File: config.mk
export PLATFORM = ihp-sg13g2
export DESIGN_NAME = ram_port_master
export DESIGN_NICKNAME = d
export VERILOG_FILES = /design/src/rtl/ram_master_pkg.sv /design/src/rtl/ram_rsp_fifo.sv /design/src/rtl/ram_port_master.sv
export SDC_FILE = /design/constraint.sdc
export NUM_CORES = 1
export LEC_CHECK = 0
export BUFFER_PORTS_ARGS = -buffer_cell sg13g2_buf_2
export CAP_MARGIN = 20
export CORE_AREA = 17 17 177 180
export DETAILED_ROUTE_END_ITERATION = 16
export DIE_AREA = 0 0 194 197
export GPL_TIMING_DRIVEN = 0
export PLACE_DENSITY = 0.76
export SYNTH_ARGS = -nofsm -noshare
export SYNTH_HDL_FRONTEND = slang
export SYNTH_HIERARCHICAL = 1
export SYNTH_SLANG_ARGS = --single-unit
File: constraint.sdc
create_clock -name clk -period 1.4 [get_ports clk]
set_input_delay 0.21 -clock clk [delete_from_list [all_inputs] [get_ports clk]]
set_output_delay 0.21 -clock clk [all_outputs]
set_load 0.01 [all_outputs]
File: src/rtl/ram_master_pkg.sv
// Shared types and sizing helpers for the RAM port master and its response buffer.
package ram_master_pkg;

    typedef enum logic {
        IDLE,
        RD
    } state_t;

    localparam int INFLIGHT_W = 2;

    function automatic int ptr_width(input int depth);
        return (depth <= 2) ? 1 : $clog2(depth);
    endfunction

endpackage

File: src/rtl/ram_rsp_fifo.sv
// Show-ahead response buffer: head entry is visible on rdata whenever not empty.
module ram_rsp_fifo
    import ram_master_pkg::*;
#(
    parameter int WIDTH = 17,
    parameter int DEPTH = 4,
    localparam int PW   = ptr_width(DEPTH)
) (
    input  logic             clk,
    input  logic             rst_n,
    input  logic             push,
    input  logic [WIDTH-1:0] wdata,
    input  logic             pop,
    output logic [WIDTH-1:0] rdata,
    output logic [PW:0]      count,
    output logic             full,
    output logic             empty
);

    logic [WIDTH-1:0] mem [DEPTH];
    logic [PW-1:0]    wr_ptr;
    logic [PW-1:0]    rd_ptr;
    logic             do_push;
    logic             do_pop;

    assign full    = (count == (PW+1)'(DEPTH));
    assign empty   = (count == '0);
    assign do_pop  = pop && !empty;
    assign do_push = push && (!full || do_pop);
    assign rdata   = mem[rd_ptr];

    always_ff @(posedge clk or negedge rst_n) begin
        if (!rst_n) begin
            wr_ptr <= '0;
            rd_ptr <= '0;
            count  <= '0;
        end else begin
            if (do_push) wr_ptr <= wr_ptr + 1'b1;
            if (do_pop)  rd_ptr <= rd_ptr + 1'b1;
            case ({do_push, do_pop})
                2'b10:   count <= count + 1'b1;
                2'b01:   count <= count - 1'b1;
                default: count <= count;
            endcase
        end
    end

    // Storage carries data only, so it is left out of reset.
    always_ff @(posedge clk) begin
        if (do_push) mem[wr_ptr] <= wdata;
    end

endmodule

File: src/rtl/ram_port_master.sv
// Requester for one synchronous RAM port: single writes, credit-limited burst reads,
// read data returned over a buffered valid/ready stream.
module ram_port_master
    import ram_master_pkg::*;
#(
    parameter int DATA_WIDTH = 16,
    parameter int ADDR_WIDTH = 16,
    parameter int LEN_WIDTH  = 8,
    parameter int FIFO_DEPTH = 4
) (
    input  logic                  clk,
    input  logic                  rst_n,
    input  logic                  cmd_valid,
    output logic                  cmd_ready,
    input  logic                  cmd_we,
    input  logic [ADDR_WIDTH-1:0] cmd_addr,
    input  logic [LEN_WIDTH-1:0]  cmd_len,
    input  logic [DATA_WIDTH-1:0] cmd_wdata,
    output logic                  rsp_valid,
    input  logic                  rsp_ready,
    output logic [DATA_WIDTH-1:0] rsp_data,
    output logic                  rsp_last,
    output logic                  busy,
    output logic                  ram_wren,
    output logic [ADDR_WIDTH-1:0] ram_address,
    output logic [DATA_WIDTH-1:0] ram_data,
    input  logic [DATA_WIDTH-1:0] ram_q
);

    localparam int PW = ptr_width(FIFO_DEPTH);

    state_t                  state;
    logic [ADDR_WIDTH-1:0]   rd_addr;
    logic [LEN_WIDTH-1:0]    beats_left;
    logic                    vld_p0, vld_p1;
    logic                    last_p0, last_p1;
    logic [INFLIGHT_W-1:0]   inflight;
    logic [PW+1:0]           credit_used;
    logic [PW:0]             fifo_count;
    logic                    fifo_full, fifo_empty;
    logic [DATA_WIDTH:0]     fifo_head;
    logic                    accept, can_issue, issue, issue_last;
    logic [ADDR_WIDTH-1:0]   issue_addr;

    assign inflight    = {1'b0, vld_p0} + {1'b0, vld_p1};
    assign credit_used = {1'b0, fifo_count} + {{PW{1'b0}}, inflight};
    // Every issued read owns a buffer slot, so captured data always has a home.
    assign can_issue   = !fifo_full && (credit_used < (PW+2)'(FIFO_DEPTH));
    assign cmd_ready   = rst_n && (state == IDLE);
    assign accept      = cmd_valid && cmd_ready;

    always_comb begin
        issue      = 1'b0;
        issue_addr = rd_addr;
        issue_last = (beats_left == '0);
        if (state == IDLE) begin
            issue      = accept && !cmd_we && can_issue;
            issue_addr = cmd_addr;
            issue_last = (cmd_len == '0);
        end else begin
            issue      = can_issue;
        end
    end

    // Stage p0: address on the port; p1: RAM has sampled it, ram_q valid next edge.
    always_ff @(posedge clk or negedge rst_n) begin
        if (!rst_n) begin
            state       <= IDLE;
            rd_addr     <= '0;
            beats_left  <= '0;
            ram_wren    <= 1'b0;
            ram_address <= '0;
            ram_data    <= '0;
            vld_p0      <= 1'b0;
            vld_p1      <= 1'b0;
        end else begin
            ram_wren <= 1'b0;
            vld_p0   <= issue;
            vld_p1   <= vld_p0;
            if (issue) ram_address <= issue_addr;
            case (state)
                IDLE: begin
                    if (accept && cmd_we) begin
                        ram_wren    <= 1'b1;
                        ram_address <= cmd_addr;
                        ram_data    <= cmd_wdata;
                    end else if (accept) begin
                        if (!issue) begin
                            state      <= RD;
                            rd_addr    <= cmd_addr;
                            beats_left <= cmd_len;
                        end else if (!issue_last) begin
                            state      <= RD;
                            rd_addr    <= cmd_addr + 1'b1;
                            beats_left <= cmd_len - 1'b1;
                        end
                    end
                end
                RD: begin
                    if (issue) begin
                        if (beats_left == '0) begin
                            state <= IDLE;
                        end else begin
                            rd_addr    <= rd_addr + 1'b1;
                            beats_left <= beats_left - 1'b1;
                        end
                    end
                end
                default: state <= IDLE;
            endcase
        end
    end

    always_ff @(posedge clk) begin
        last_p0 <= issue_last;
        last_p1 <= last_p0;
    end

    // Stage p2: capture ram_q into the response buffer.
    ram_rsp_fifo #(
        .WIDTH (DATA_WIDTH + 1),
        .DEPTH (FIFO_DEPTH)
    ) u_fifo (
        .clk   (clk),
        .rst_n (rst_n),
        .push  (vld_p1),
        .wdata ({last_p1, ram_q}),
        .pop   (rsp_ready),
        .rdata (fifo_head),
        .count (fifo_count),
        .full  (fifo_full),
        .empty (fifo_empty)
    );

    assign rsp_valid = !fifo_empty;
    assign rsp_data  = fifo_empty ? '0 : fifo_head[DATA_WIDTH-1:0];
    assign rsp_last  = !fifo_empty && fifo_head[DATA_WIDTH];
    assign busy      = (state != IDLE) || vld_p0 || vld_p1 || !fifo_empty;

endmodule

# == After elaboration in Yosys (flattened, before gate mapping) ==
# Memories as Yosys holds them, arrays and structs flattened.
# Cells that the tools add are included.
# W data, S select, Z words.
# totals
reg_bits,69
rom_bits,0
mem_bits_rw,68
in_bits,61
memories,1
latchBits,0
out_inout_bits,53
# classes
n_eq_ne,8
shift,0
muxes,33
n_bitwise,1
n_addsub,10
div_mod_pow,0
reduce_logical,22
mul,0
magnitude_cmp,1
# memory_table
name,words,word_bits,rd,rd_ports_with_merged_regs,write_ports,line,text
u_fifo.mem,4,17,1,0,1,ram_rsp_fifo.sv:20,logic [WIDTH-1:0] mem [DEPTH];
# ops
cell,count
$mux W16,11
$mux W8,6
$add A16 B1 Y16 const B,2
$pmux W16 S2,1
$logic_not A8 Y1,2
$pmux W8 S2,1
$sub A8 B1 Y8 const B,2
$mux W1,12
$logic_and A1 B1 Y1,9
$ne A2 B2 Y1 const B,3
$pmux W3 S2,1
$reduce_and A5 Y1,1
$add A2 B1 Y2 const B,2
$add A3 B2 Y4,1
$logic_or A1 B1 Y1,4
$lt A4 B3 Y1 const B,1
$add A3 B1 Y3 const B,1
$eq A3 B3 Y1 const B,1
$logic_not A1 Y1,3
$logic_not A3 Y1,1
$ne A3 B3 Y1 const B,1
$sub A3 B1 Y3 const B,1
$add A1 B1 Y2,1
$eq A2 B1 Y1 const B,1
other kinds (6),6

# == Longest topological paths before layout ==
# Gate-level depths: netlist of run 1.
# logic_depth
word_depth,10
depth_mapped,12
depth_no_buf,9

# == By module ==
# Netlist of run 1, hierarchy kept.
# modules_own_cells
mod,area_per_inst_um2,seq_area_each_um2,cells_per_inst,n_inst
ram_port_master,6789.1,3037.3,436,1
ram_rsp_fifo,6268.7,3674.2,215,1

# == Worst setup path before layout of run 1 ==
# Ideal clock, no wire load.
# synth_path
kind,reg-to-reg
start,reg u_fifo.count[0]
end,reg beats_left[3]
required_time_ns,1.261
slack_ns,-0.040
path_buffers,3
arrival_time_ns,1.301
path_stages_with_launch,13
cell_sequence,dfrbpq_1 > nor2_2 > nand2_1 > inv_1 > or2_1 > a221oi_1 > buf_2 > buf_8 > and2_1 > buf_8 > nand3b_1 > xor2_1 > a221oi_1
# synth_between
elab_chain_len,9
# synth_lines
item,line,text
"start, declared",ram_rsp_fifo.sv:15,"output logic [PW:0] count,"
"start signal, assigned",ram_rsp_fifo.sv:41,2'b10: count <= count + 1'b1;
"start signal, assigned",ram_rsp_fifo.sv:42,2'b01: count <= count - 1'b1;
"start signal, assigned",ram_rsp_fifo.sv:43,default: count <= count;
$eq A3 B3 Y1 *,ram_rsp_fifo.sv:26,assign full = (count == (PW+1)'(DEPTH));
via fifo_full,ram_port_master.sv:40,"logic fifo_full, fifo_empty;"
$logic_not A1 Y1 *,ram_port_master.sv:48,assign can_issue = !fifo_full && (credit_used < (PW+2)'(FIFO_DEPTH));
$logic_and A1 B1 Y1 *,ram_port_master.sv:48,
$logic_and A1 B1 Y1,ram_port_master.sv:57,issue = accept && !cmd_we && can_issue;
$mux W1 *,ram_port_master.sv:56,if (state == IDLE) begin
via issue,ram_port_master.sv:42,"logic accept, can_issue, issue, issue_last;"
$mux W8,ram_port_master.sv:88,if (!issue) begin
$mux W8,ram_port_master.sv:87,end else if (accept) begin
$mux W8,ram_port_master.sv:83,if (accept && cmd_we) begin
$pmux W8 S2,ram_port_master.sv:81,case (state)
"end signal, assigned",ram_port_master.sv:91,beats_left <= cmd_len;
"end signal, assigned",ram_port_master.sv:95,beats_left <= cmd_len - 1'b1;
"end signal, assigned",ram_port_master.sv:105,beats_left <= beats_left - 1'b1;
"end, declared",ram_port_master.sv:34,logic [LEN_WIDTH-1:0] beats_left;
# The timed path passes the listed nets; every way through them passes the cells marked *. The select of a mux whose other input is x is not followed.
# A chain may end at the register's enable or synchronous reset.

# == Final worst setup path of run 1 ==
# layout_path
start,reg u_fifo.count[0]
end,reg rd_addr[2]
# layout_between
elab_chain_len,9
# layout_lines
item,line,text
$eq A3 B3 Y1 *,ram_rsp_fifo.sv:26,
via fifo_full,ram_port_master.sv:40,
$logic_not A1 Y1 *,ram_port_master.sv:48,
$logic_and A1 B1 Y1 *,ram_port_master.sv:48,
$logic_and A1 B1 Y1,ram_port_master.sv:57,
$mux W1 *,ram_port_master.sv:56,
$mux W16,ram_port_master.sv:88,
$mux W16,ram_port_master.sv:87,
$mux W16,ram_port_master.sv:83,
$pmux W16 S2,ram_port_master.sv:81,
"end signal, assigned",ram_port_master.sv:90,rd_addr <= cmd_addr;
"end signal, assigned",ram_port_master.sv:94,rd_addr <= cmd_addr + 1'b1;
"end signal, assigned",ram_port_master.sv:104,rd_addr <= rd_addr + 1'b1;
"end, declared",ram_port_master.sv:33,logic [ADDR_WIDTH-1:0] rd_addr;
# Marks and branches as above.

==> results.sh, run 1 <==
export IMPL_fin_crit_sh_pct=114
export IMPL_finalCriticalPeriod_ns=1.60
export IMPL_chipHeight_microns=197
export IMPL_finalSetupViolations=53
export IMPL_yosysMostFrequentCell="dfrbpq_1"
export IMPL_setup_ws_ns=-0.197
export IMPL_tritoncts="done"
export IMPL_avgSynthCellArea_sq_um=20.1
export IMPL_slowest_stage="dfrbpq_2"
export IMPL_yosys_top_cells_count="dfrbpq_1 (137), mux2_1 (84), nor2_1 (57)"
export IMPL_core_area_sq_um=25300
export IMPL_tap_cells=0
export IMPL_muxShareOfSynthArea_pct=16.6
export IMPL_whs_ns=0.0327
export IMPL_status="finished, violations left"
export IMPL_worstRegToRegCells=14
export IMPL_cts_clk_slew_worst_paths_ns=0.03
export IMPL_seqPwrFrac_pct=36.1
export IMPL_switching_share_pct=26.0
export IMPL_nets=1059
export IMPL_end_kind="flip-flop"
export IMPL_synth_comb_area_leader="multiplexers"
export IMPL_wl_metal4_mm=2.18
export IMPL_violations="fanout limit, setup timing"
export IMPL_postLayoutCellArea_sq_um=18400
export IMPL_ioPinCount=114
export IMPL_synth_compound_area_share_pct=7.31
export IMPL_drive_above_1_share_pct=32.7
export IMPL_switchingPower_mw=5.80
export IMPL_wl_per_cell_microns=31.1
export IMPL_rsz0062_at_grt="true"
export IMPL_worstSetupPathType="flip-flop to flip-flop"
export IMPL_drv_slew=0
export IMPL_ys_types=40
export IMPL_grt_max_degree=17
export IMPL_synth_top_area_share_pct=51.4
export IMPL_cp_cell_sequence="nor2_2, nand2_2, inv_1, or2_1, a221oi_1, buf_2, buf_2, buf_8, and3_2, nor2_2, buf_8, buf_16, a22oi_1, nand3_1"
export IMPL_area_growth_pct=40.7
export IMPL_dp_hpwl_mm=19.9
export IMPL_max_freq_ghz=0.626
export IMPL_vias=6325
export IMPL_place_area_sq_um=14900
export IMPL_hold_viol=0
export IMPL_postSynthCellCount=651
export IMPL_cell_internal_pwr_mw=16.5
export IMPL_antenna_found_initial=0
export IMPL_synthTopCellsByArea="dfrbpq_1 (51%), mux2_1 (12%), mux4_1 (5.0%)"
export IMPL_grt_pass1_wl_mm=45.4
export IMPL_powerDensity_nw_per_um2=1210
export IMPL_yosysTopAreaCell="dfrbpq_1"
export IMPL_drv_cap=0
export IMPL_cts_path_max_buffers=3
export IMPL_cp_start_kind="flip-flop"
export IMPL_vias_per_cell=6.29
export IMPL_pwr_share_comb_pct=42.1
export IMPL_drt_iter0_drc=396
export IMPL_fin_worst_skew_ns=0.00963
export IMPL_hp_class="input pin to flip-flop"
export IMPL_grtUsageTotal_pct=10.4
export IMPL_worstPathMaxFanout=8
export IMPL_clk_latency_ns=0.37
export IMPL_grt_ovfl_total=0
export IMPL_n_antenna_cell=0
export IMPL_yosys_warnings=4
export IMPL_whs_path_depth=2
export IMPL_die_area_sq_um=38200
export IMPL_wirelength_mm=31.2
export IMPL_route_detailed_drc=0
export IMPL_io_buffers=111
export IMPL_rows=42
export IMPL_synth_main_ff_cell="dfrbpq_1"
export IMPL_tightest_slew_ns=0.291
export IMPL_wirelength_metal2_mm=16.4
export IMPL_ant_nets=0
export IMPL_pre_cts_ws_ns=-0.884
export IMPL_cts_sinks=137
export IMPL_fillCellCount=972
export IMPL_cts_root_buf="buf_8"
export IMPL_syn_area_sq_um=13100
export IMPL_max_stage_delay_ns=0.20
export IMPL_wl_metal3_mm=12.6
export IMPL_numCtsBuffers=49
export IMPL_ir_drop_uv=20100
export IMPL_drv_fanout=1
export IMPL_clkPwrFrac_pct=21.8
export IMPL_grt_pass1_vias=6450
export IMPL_synth_seq_cells=137
export IMPL_p_leak_nw=629
export IMPL_h_tree_depth=5
export IMPL_firstDrtPassIters=4
export IMPL_die_x_microns=194
export IMPL_yosysSeqAreaShare_pct=51.4
export IMPL_synth_simple_area_share_pct=16.3
export IMPL_synth_xor_area_share_pct=2.67
export IMPL_initial_utilization_pct=51.6
export IMPL_crit_arrival_ns=1.83
export IMPL_slew_headroom_pct=88.4
export IMPL_finalWeightedCongestion=0.556
export IMPL_required_ns=1.63
## final timing paths
path,from,slack [ns],endpoint
worst max-delay path,u_fifo/count[0],-0.20,rd_addr[2]
worst min-delay path,cmd_wdata[15],0.03,ram_data[15]
worst max register to register,u_fifo/count[0],-0.20,rd_addr[2]
worst min register to register,last_p0,0.19,last_p1
max in group asynchronous,rst_n,0.50,ram_data[12]
min in group asynchronous,rst_n,0.12,ram_address[15]
## per-layer routing
| metal | part of all wire [%] | track usage, % |
|---|---|---|
| Metal5 | 0.13 | 0 |
| Metal3 | 40 | 15.7 |
| Metal2 | 52 | 26.1 |
| Metal4 | 7.0 | 0.786 |
## cell type report
type	instances	area, sq um	area share (%)
Clock buffer	49	1500	8.19
Multi-Input combinational cell	451	5840	31.8
Timing Repair Buffer	230	2850	15.5
Inverter	16	94.3	0.514
Buffer	43	802	4.37
Sequential cell	137	6720	36.6
Tie cell	70	508	2.77
Clock inverter	9	49.0	0.267
## power groups by stage
| stage | Combinational (mW) | Sequential (mW) | Clock (mW) |
|---|---|---|---|
| global route | 9.90 | 8.16 | 5.07 |
| floorplan | 4.28 | 7.86 | 0 |
| CTS | 7.95 | 7.98 | 4.86 |
| global placement | 5.74 | 7.97 | 0 |
| finish | 9.40 | 8.04 | 4.86 |
| detailed placement | 6.11 | 7.99 | 0 |
## cell usage in the layout, fill, tap and decap left out, types with 17 or more instances in the layout
cell type,Yosys,layout
mux4_1,17,17
nand2_1,33,27
tiehi,2,70
dfrbpq_1,137,132
buf_8,8,72
mux2_1,84,84
buf_2,15,137
buf_16,3,34
a21oi_1,26,20
nor2_1,57,46
inv_1,15,23
o21ai_1,37,37
and2_1,19,17
buf_1,13,65
## sequential cells by signal, indices dropped and copies added, names as in the netlist, 2 cells and up
name / flops
u_fifo/mem: 68
ram_address: 16
ram_data: 16
rd_addr: 16
beats_left: 8
u_fifo/count: 3
u_fifo/rd_ptr: 2
u_fifo/wr_ptr: 2
## worst max-delay path, delay by kind of cell, from the launching register on
family,cells,cell delay [ns]
and+or+nand+nor,6,0.54
buffers and inverters,6,0.50
AOI/OAI and AO/OA,2,0.21
DFF,1,0.20
## cells by family (layout without fill, tap and decap cells)
logic type | Yosys count | count (layout)
xor gates and xnor gates | 24 | 24
buffers and inverters | 61 | 347
other | 2 | 70
muxes | 101 | 101
AOI/OAI and AO/OA | 93 | 93
DFF | 137 | 137
and+or+nand+nor | 233 | 233
## through the flow
step,instances,util [%],setup TNS (ns),power [mW]
2_1_floorplan,719,-,0,12.1
3_3_place_gp,830,57.6,-45.67,13.7
3_5_place_dp,877,58.9,-44.92,14.1
4_1_cts,990,70.1,-8.27,20.8
5_1_grt,1005,72.6,-11.17,23.1
6_report,1005,72.6,-6.72,22.3
## repair_timing
| action | 4_1_cts | 5_1_grt |
|---|---|---|
| setup endpoints to repair | 109 | 114 |
| pin swaps | 24 | 36 |
| endpoints found under the hold margin | 0 | 1 |
| gates resized for setup | 132 | 79 |
| hold buffers | 0 | 1 |
| cloned | 0 | 0 |
| setup buffers | 62 | 27 |
Power figures use the tool's default switching activity.
==> run 2, diff against run 1 <==
--- a/config.mk
+++ b/config.mk
@@ -8,6 +8,7 @@
 export BUFFER_PORTS_ARGS = -buffer_cell sg13g2_buf_2
 export CAP_MARGIN = 20
 export CORE_AREA = 17 17 177 180
+export CTS_BUF_LIST = sg13g2_buf_16
 export DETAILED_ROUTE_END_ITERATION = 16
 export DIE_AREA = 0 0 194 197
 export GPL_TIMING_DRIVEN = 0
==> results.sh, run 2 (synthesis results as in run 1) <==
export IMPL_slowest_stage="dfrbpq_2"
export IMPL_end_kind="flip-flop"
export IMPL_cts_path_max_buffers=3
export IMPL_holdPathEnd="ram_address[0]"
export IMPL_min_from="cmd_addr[0]"
export IMPL_finalCriticalPeriod_ns=1.61
export IMPL_firstDrtPassIters=5
export IMPL_io_buffers=111
export IMPL_violations="fanout limit, setup timing"
export IMPL_layout_commonest_cell="buf_2"
export IMPL_cell_internal_pwr_mw=17.7
export IMPL_status="finished, violations left"
export IMPL_grt_ovfl_total=0
export IMPL_crit_arrival_ns=1.74
export IMPL_critPathBufInv=6
export IMPL_tightest_slew_ns=0.319
export IMPL_setup_ws_ns=-0.211
export IMPL_rows=42
export IMPL_worstSetupPathType="flip-flop to flip-flop"
export IMPL_tritoncts="done"
export IMPL_dp_hpwl_mm=19.9
export IMPL_switching_share_pct=25.4
export IMPL_drive_above_1_share_pct=31.7
export IMPL_core_area_sq_um=25300
export IMPL_cp_cell_sequence="nor2_2, nand2_2, inv_1, or2_1, a221oi_1, buf_2, buf_8, buf_16, buf_1, a21o_1, buf_1, nand2_2, a21o_1, a221oi_1"
export IMPL_max_stage_delay_ns=0.20
export IMPL_cp_num_cells=14
export IMPL_clkPwrFrac_pct=28.8
export IMPL_vias=6347
export IMPL_ir_drop_uv=24200
export IMPL_grt_max_degree=17
export IMPL_ioPinCount=114
export IMPL_numCtsBuffers=49
export IMPL_die_x_microns=194
export IMPL_pwr_share_comb_pct=37.3
export IMPL_nets=1032
export IMPL_max_freq_ghz=0.621
export IMPL_grtUsageTotal_pct=10.8
export IMPL_largest_register="u_fifo/mem"
export IMPL_startpoint="u_fifo/count[1]"
export IMPL_path_delay_family="compound AO/OA/AOI/OAI gates"
export IMPL_required_ns=1.53
export IMPL_stdcell_count=978
export IMPL_finalSetupViolations=39
export IMPL_area_growth_pct=42.5
export IMPL_cts_root_buf="buf_16"
export IMPL_powerDensity_nw_per_um2=1280
export IMPL_drv_fanout=1
export IMPL_final_cell_mix="buf_2 (140), dfrbpq_1 (132), mux2_1 (84)"
export IMPL_tap_cells=0
export IMPL_wirelength_mm=32.0
export IMPL_h_tree_depth=5
export IMPL_vias_per_cell=6.49
export IMPL_p_leak_nw=631
export IMPL_hp_class="input pin to flip-flop"
export IMPL_whs_path_depth=3
export IMPL_grt_pass1_wl_mm=47.2
export IMPL_wl_per_cell_microns=32.7
export IMPL_cp_start_kind="flip-flop"
export IMPL_r2r_start="u_fifo/count[1]"
export IMPL_switchingPower_mw=6.04
export IMPL_finalWeightedCongestion=0.556
export IMPL_placed_cells=877
export IMPL_hold_buffers=0
export IMPL_cts_sinks=137
export IMPL_grt_pass1_vias=6510
export IMPL_drt_iter0_drc=399
export IMPL_n_antenna_cell=0
export IMPL_final_util_pct=73.6
export IMPL_rsz0062_at_grt="true"
export IMPL_die_area_sq_um=38200
export IMPL_fillCellCount=945
export IMPL_r2r_slack_ns=-0.21
export IMPL_antenna_found_initial=0
export IMPL_worstRegToRegCells=14
export IMPL_r2r_end="rd_addr[12]"
export IMPL_route_detailed_drc=0
export IMPL_drv_slew=0
export IMPL_clk_latency_ns=0.28
export IMPL_hold_viol=0
export IMPL_worstPathMaxFanout=5
export IMPL_cts_clk_slew_worst_paths_ns=0.02
export IMPL_drv_cap=0
export IMPL_fin_crit_sh_pct=115
export IMPL_largest_reg_flops=68
export IMPL_slew_headroom_pct=87.3
export IMPL_seqPwrFrac_pct=33.9
export IMPL_chipHeight_microns=197
export IMPL_fin_worst_skew_ns=0.00813
export IMPL_initial_utilization_pct=51.6
export IMPL_ant_nets=0
run 2: layer usage:
metal / global-route usage (%) / vias up / wire length [microns]
Metal5: 0 / - / 13
Metal4: 0.603 / 4 / 2070
Metal3: 16.0 / 318 / 12800
Metal2: 27.9 / 3005 / 17100
Metal1: - / 3020 / -
run 2: how the worst max path moves through the flow:
stage,end
after floorplan,beats_left[3]
after global placement,ram_address[3]
after detailed placement,ram_data[11]
after CTS,beats_left[3]
after global routing,rd_addr[12]
final,rd_addr[12]
run 2: repair_timing:
action | 4_1_cts | 5_1_grt
gates resized for setup | 140 | 41
setup buffers | 41 | 12
setup endpoints to repair | 109 | 83
pin swaps | 29 | 27
endpoints found under the hold margin | 0 | 0
cloned | 0 | 0
run 2: layout make-up:
class                   instances  area (sq um)  area share (%)
flip-flops and latches        137          6720            36.1
multi-input cells             451          5780            31.1
repair buffers                203          2450            13.2
clock buffers                  49          2220            11.9
plain buffers                  43           786            4.22
tie cells                      70           508            2.73
inverters                      16          94.3           0.507
clock inverters                 9          49.0           0.263
run 2: through the flow:
step | worst slack, ns | setup TNS (ns) | power (mW) | hold WS (ns) | cell area [sq um]
2_1_floorplan | 0.0136 | 0 | 12.1 | 0.184 | 13600
3_3_place_gp | -0.911 | -45.67 | 13.7 | 0.184 | 14600
3_5_place_dp | -0.884 | -44.92 | 14.1 | 0.184 | 14900
4_1_cts | -0.233 | -6.31 | 22.9 | 0.0889 | 18300
5_1_grt | -0.316 | -8.45 | 24.6 | 0.0872 | 18600
6_report | -0.211 | -5.09 | 23.8 | 0.105 | 18600
run 2: worst register-to-register path: stages, from the launching register on:
cell,delay [ns]
dfrbpq_2,0.20
nor2_2,0.05
nand2_2,0.05
inv_1,0.03
or2_1,0.10
a221oi_1,0.08
buf_2,0.14
buf_8,0.09
buf_16,0.07
buf_1,0.06
a21o_1,0.12
buf_1,0.09
nand2_2,0.10
a21o_1,0.13
a221oi_1,0.15
run 2: power groups by stage:
stage,clock [mW],combinational (mW),sequential [mW]
3_3_place_gp,0,5.74,7.97
3_5_place_dp,0,6.11,7.99
5_1_grt,7.05,9.35,8.17
2_1_floorplan,0,4.28,7.86
4_1_cts,6.85,8.03,8.02
6_report,6.86,8.86,8.06
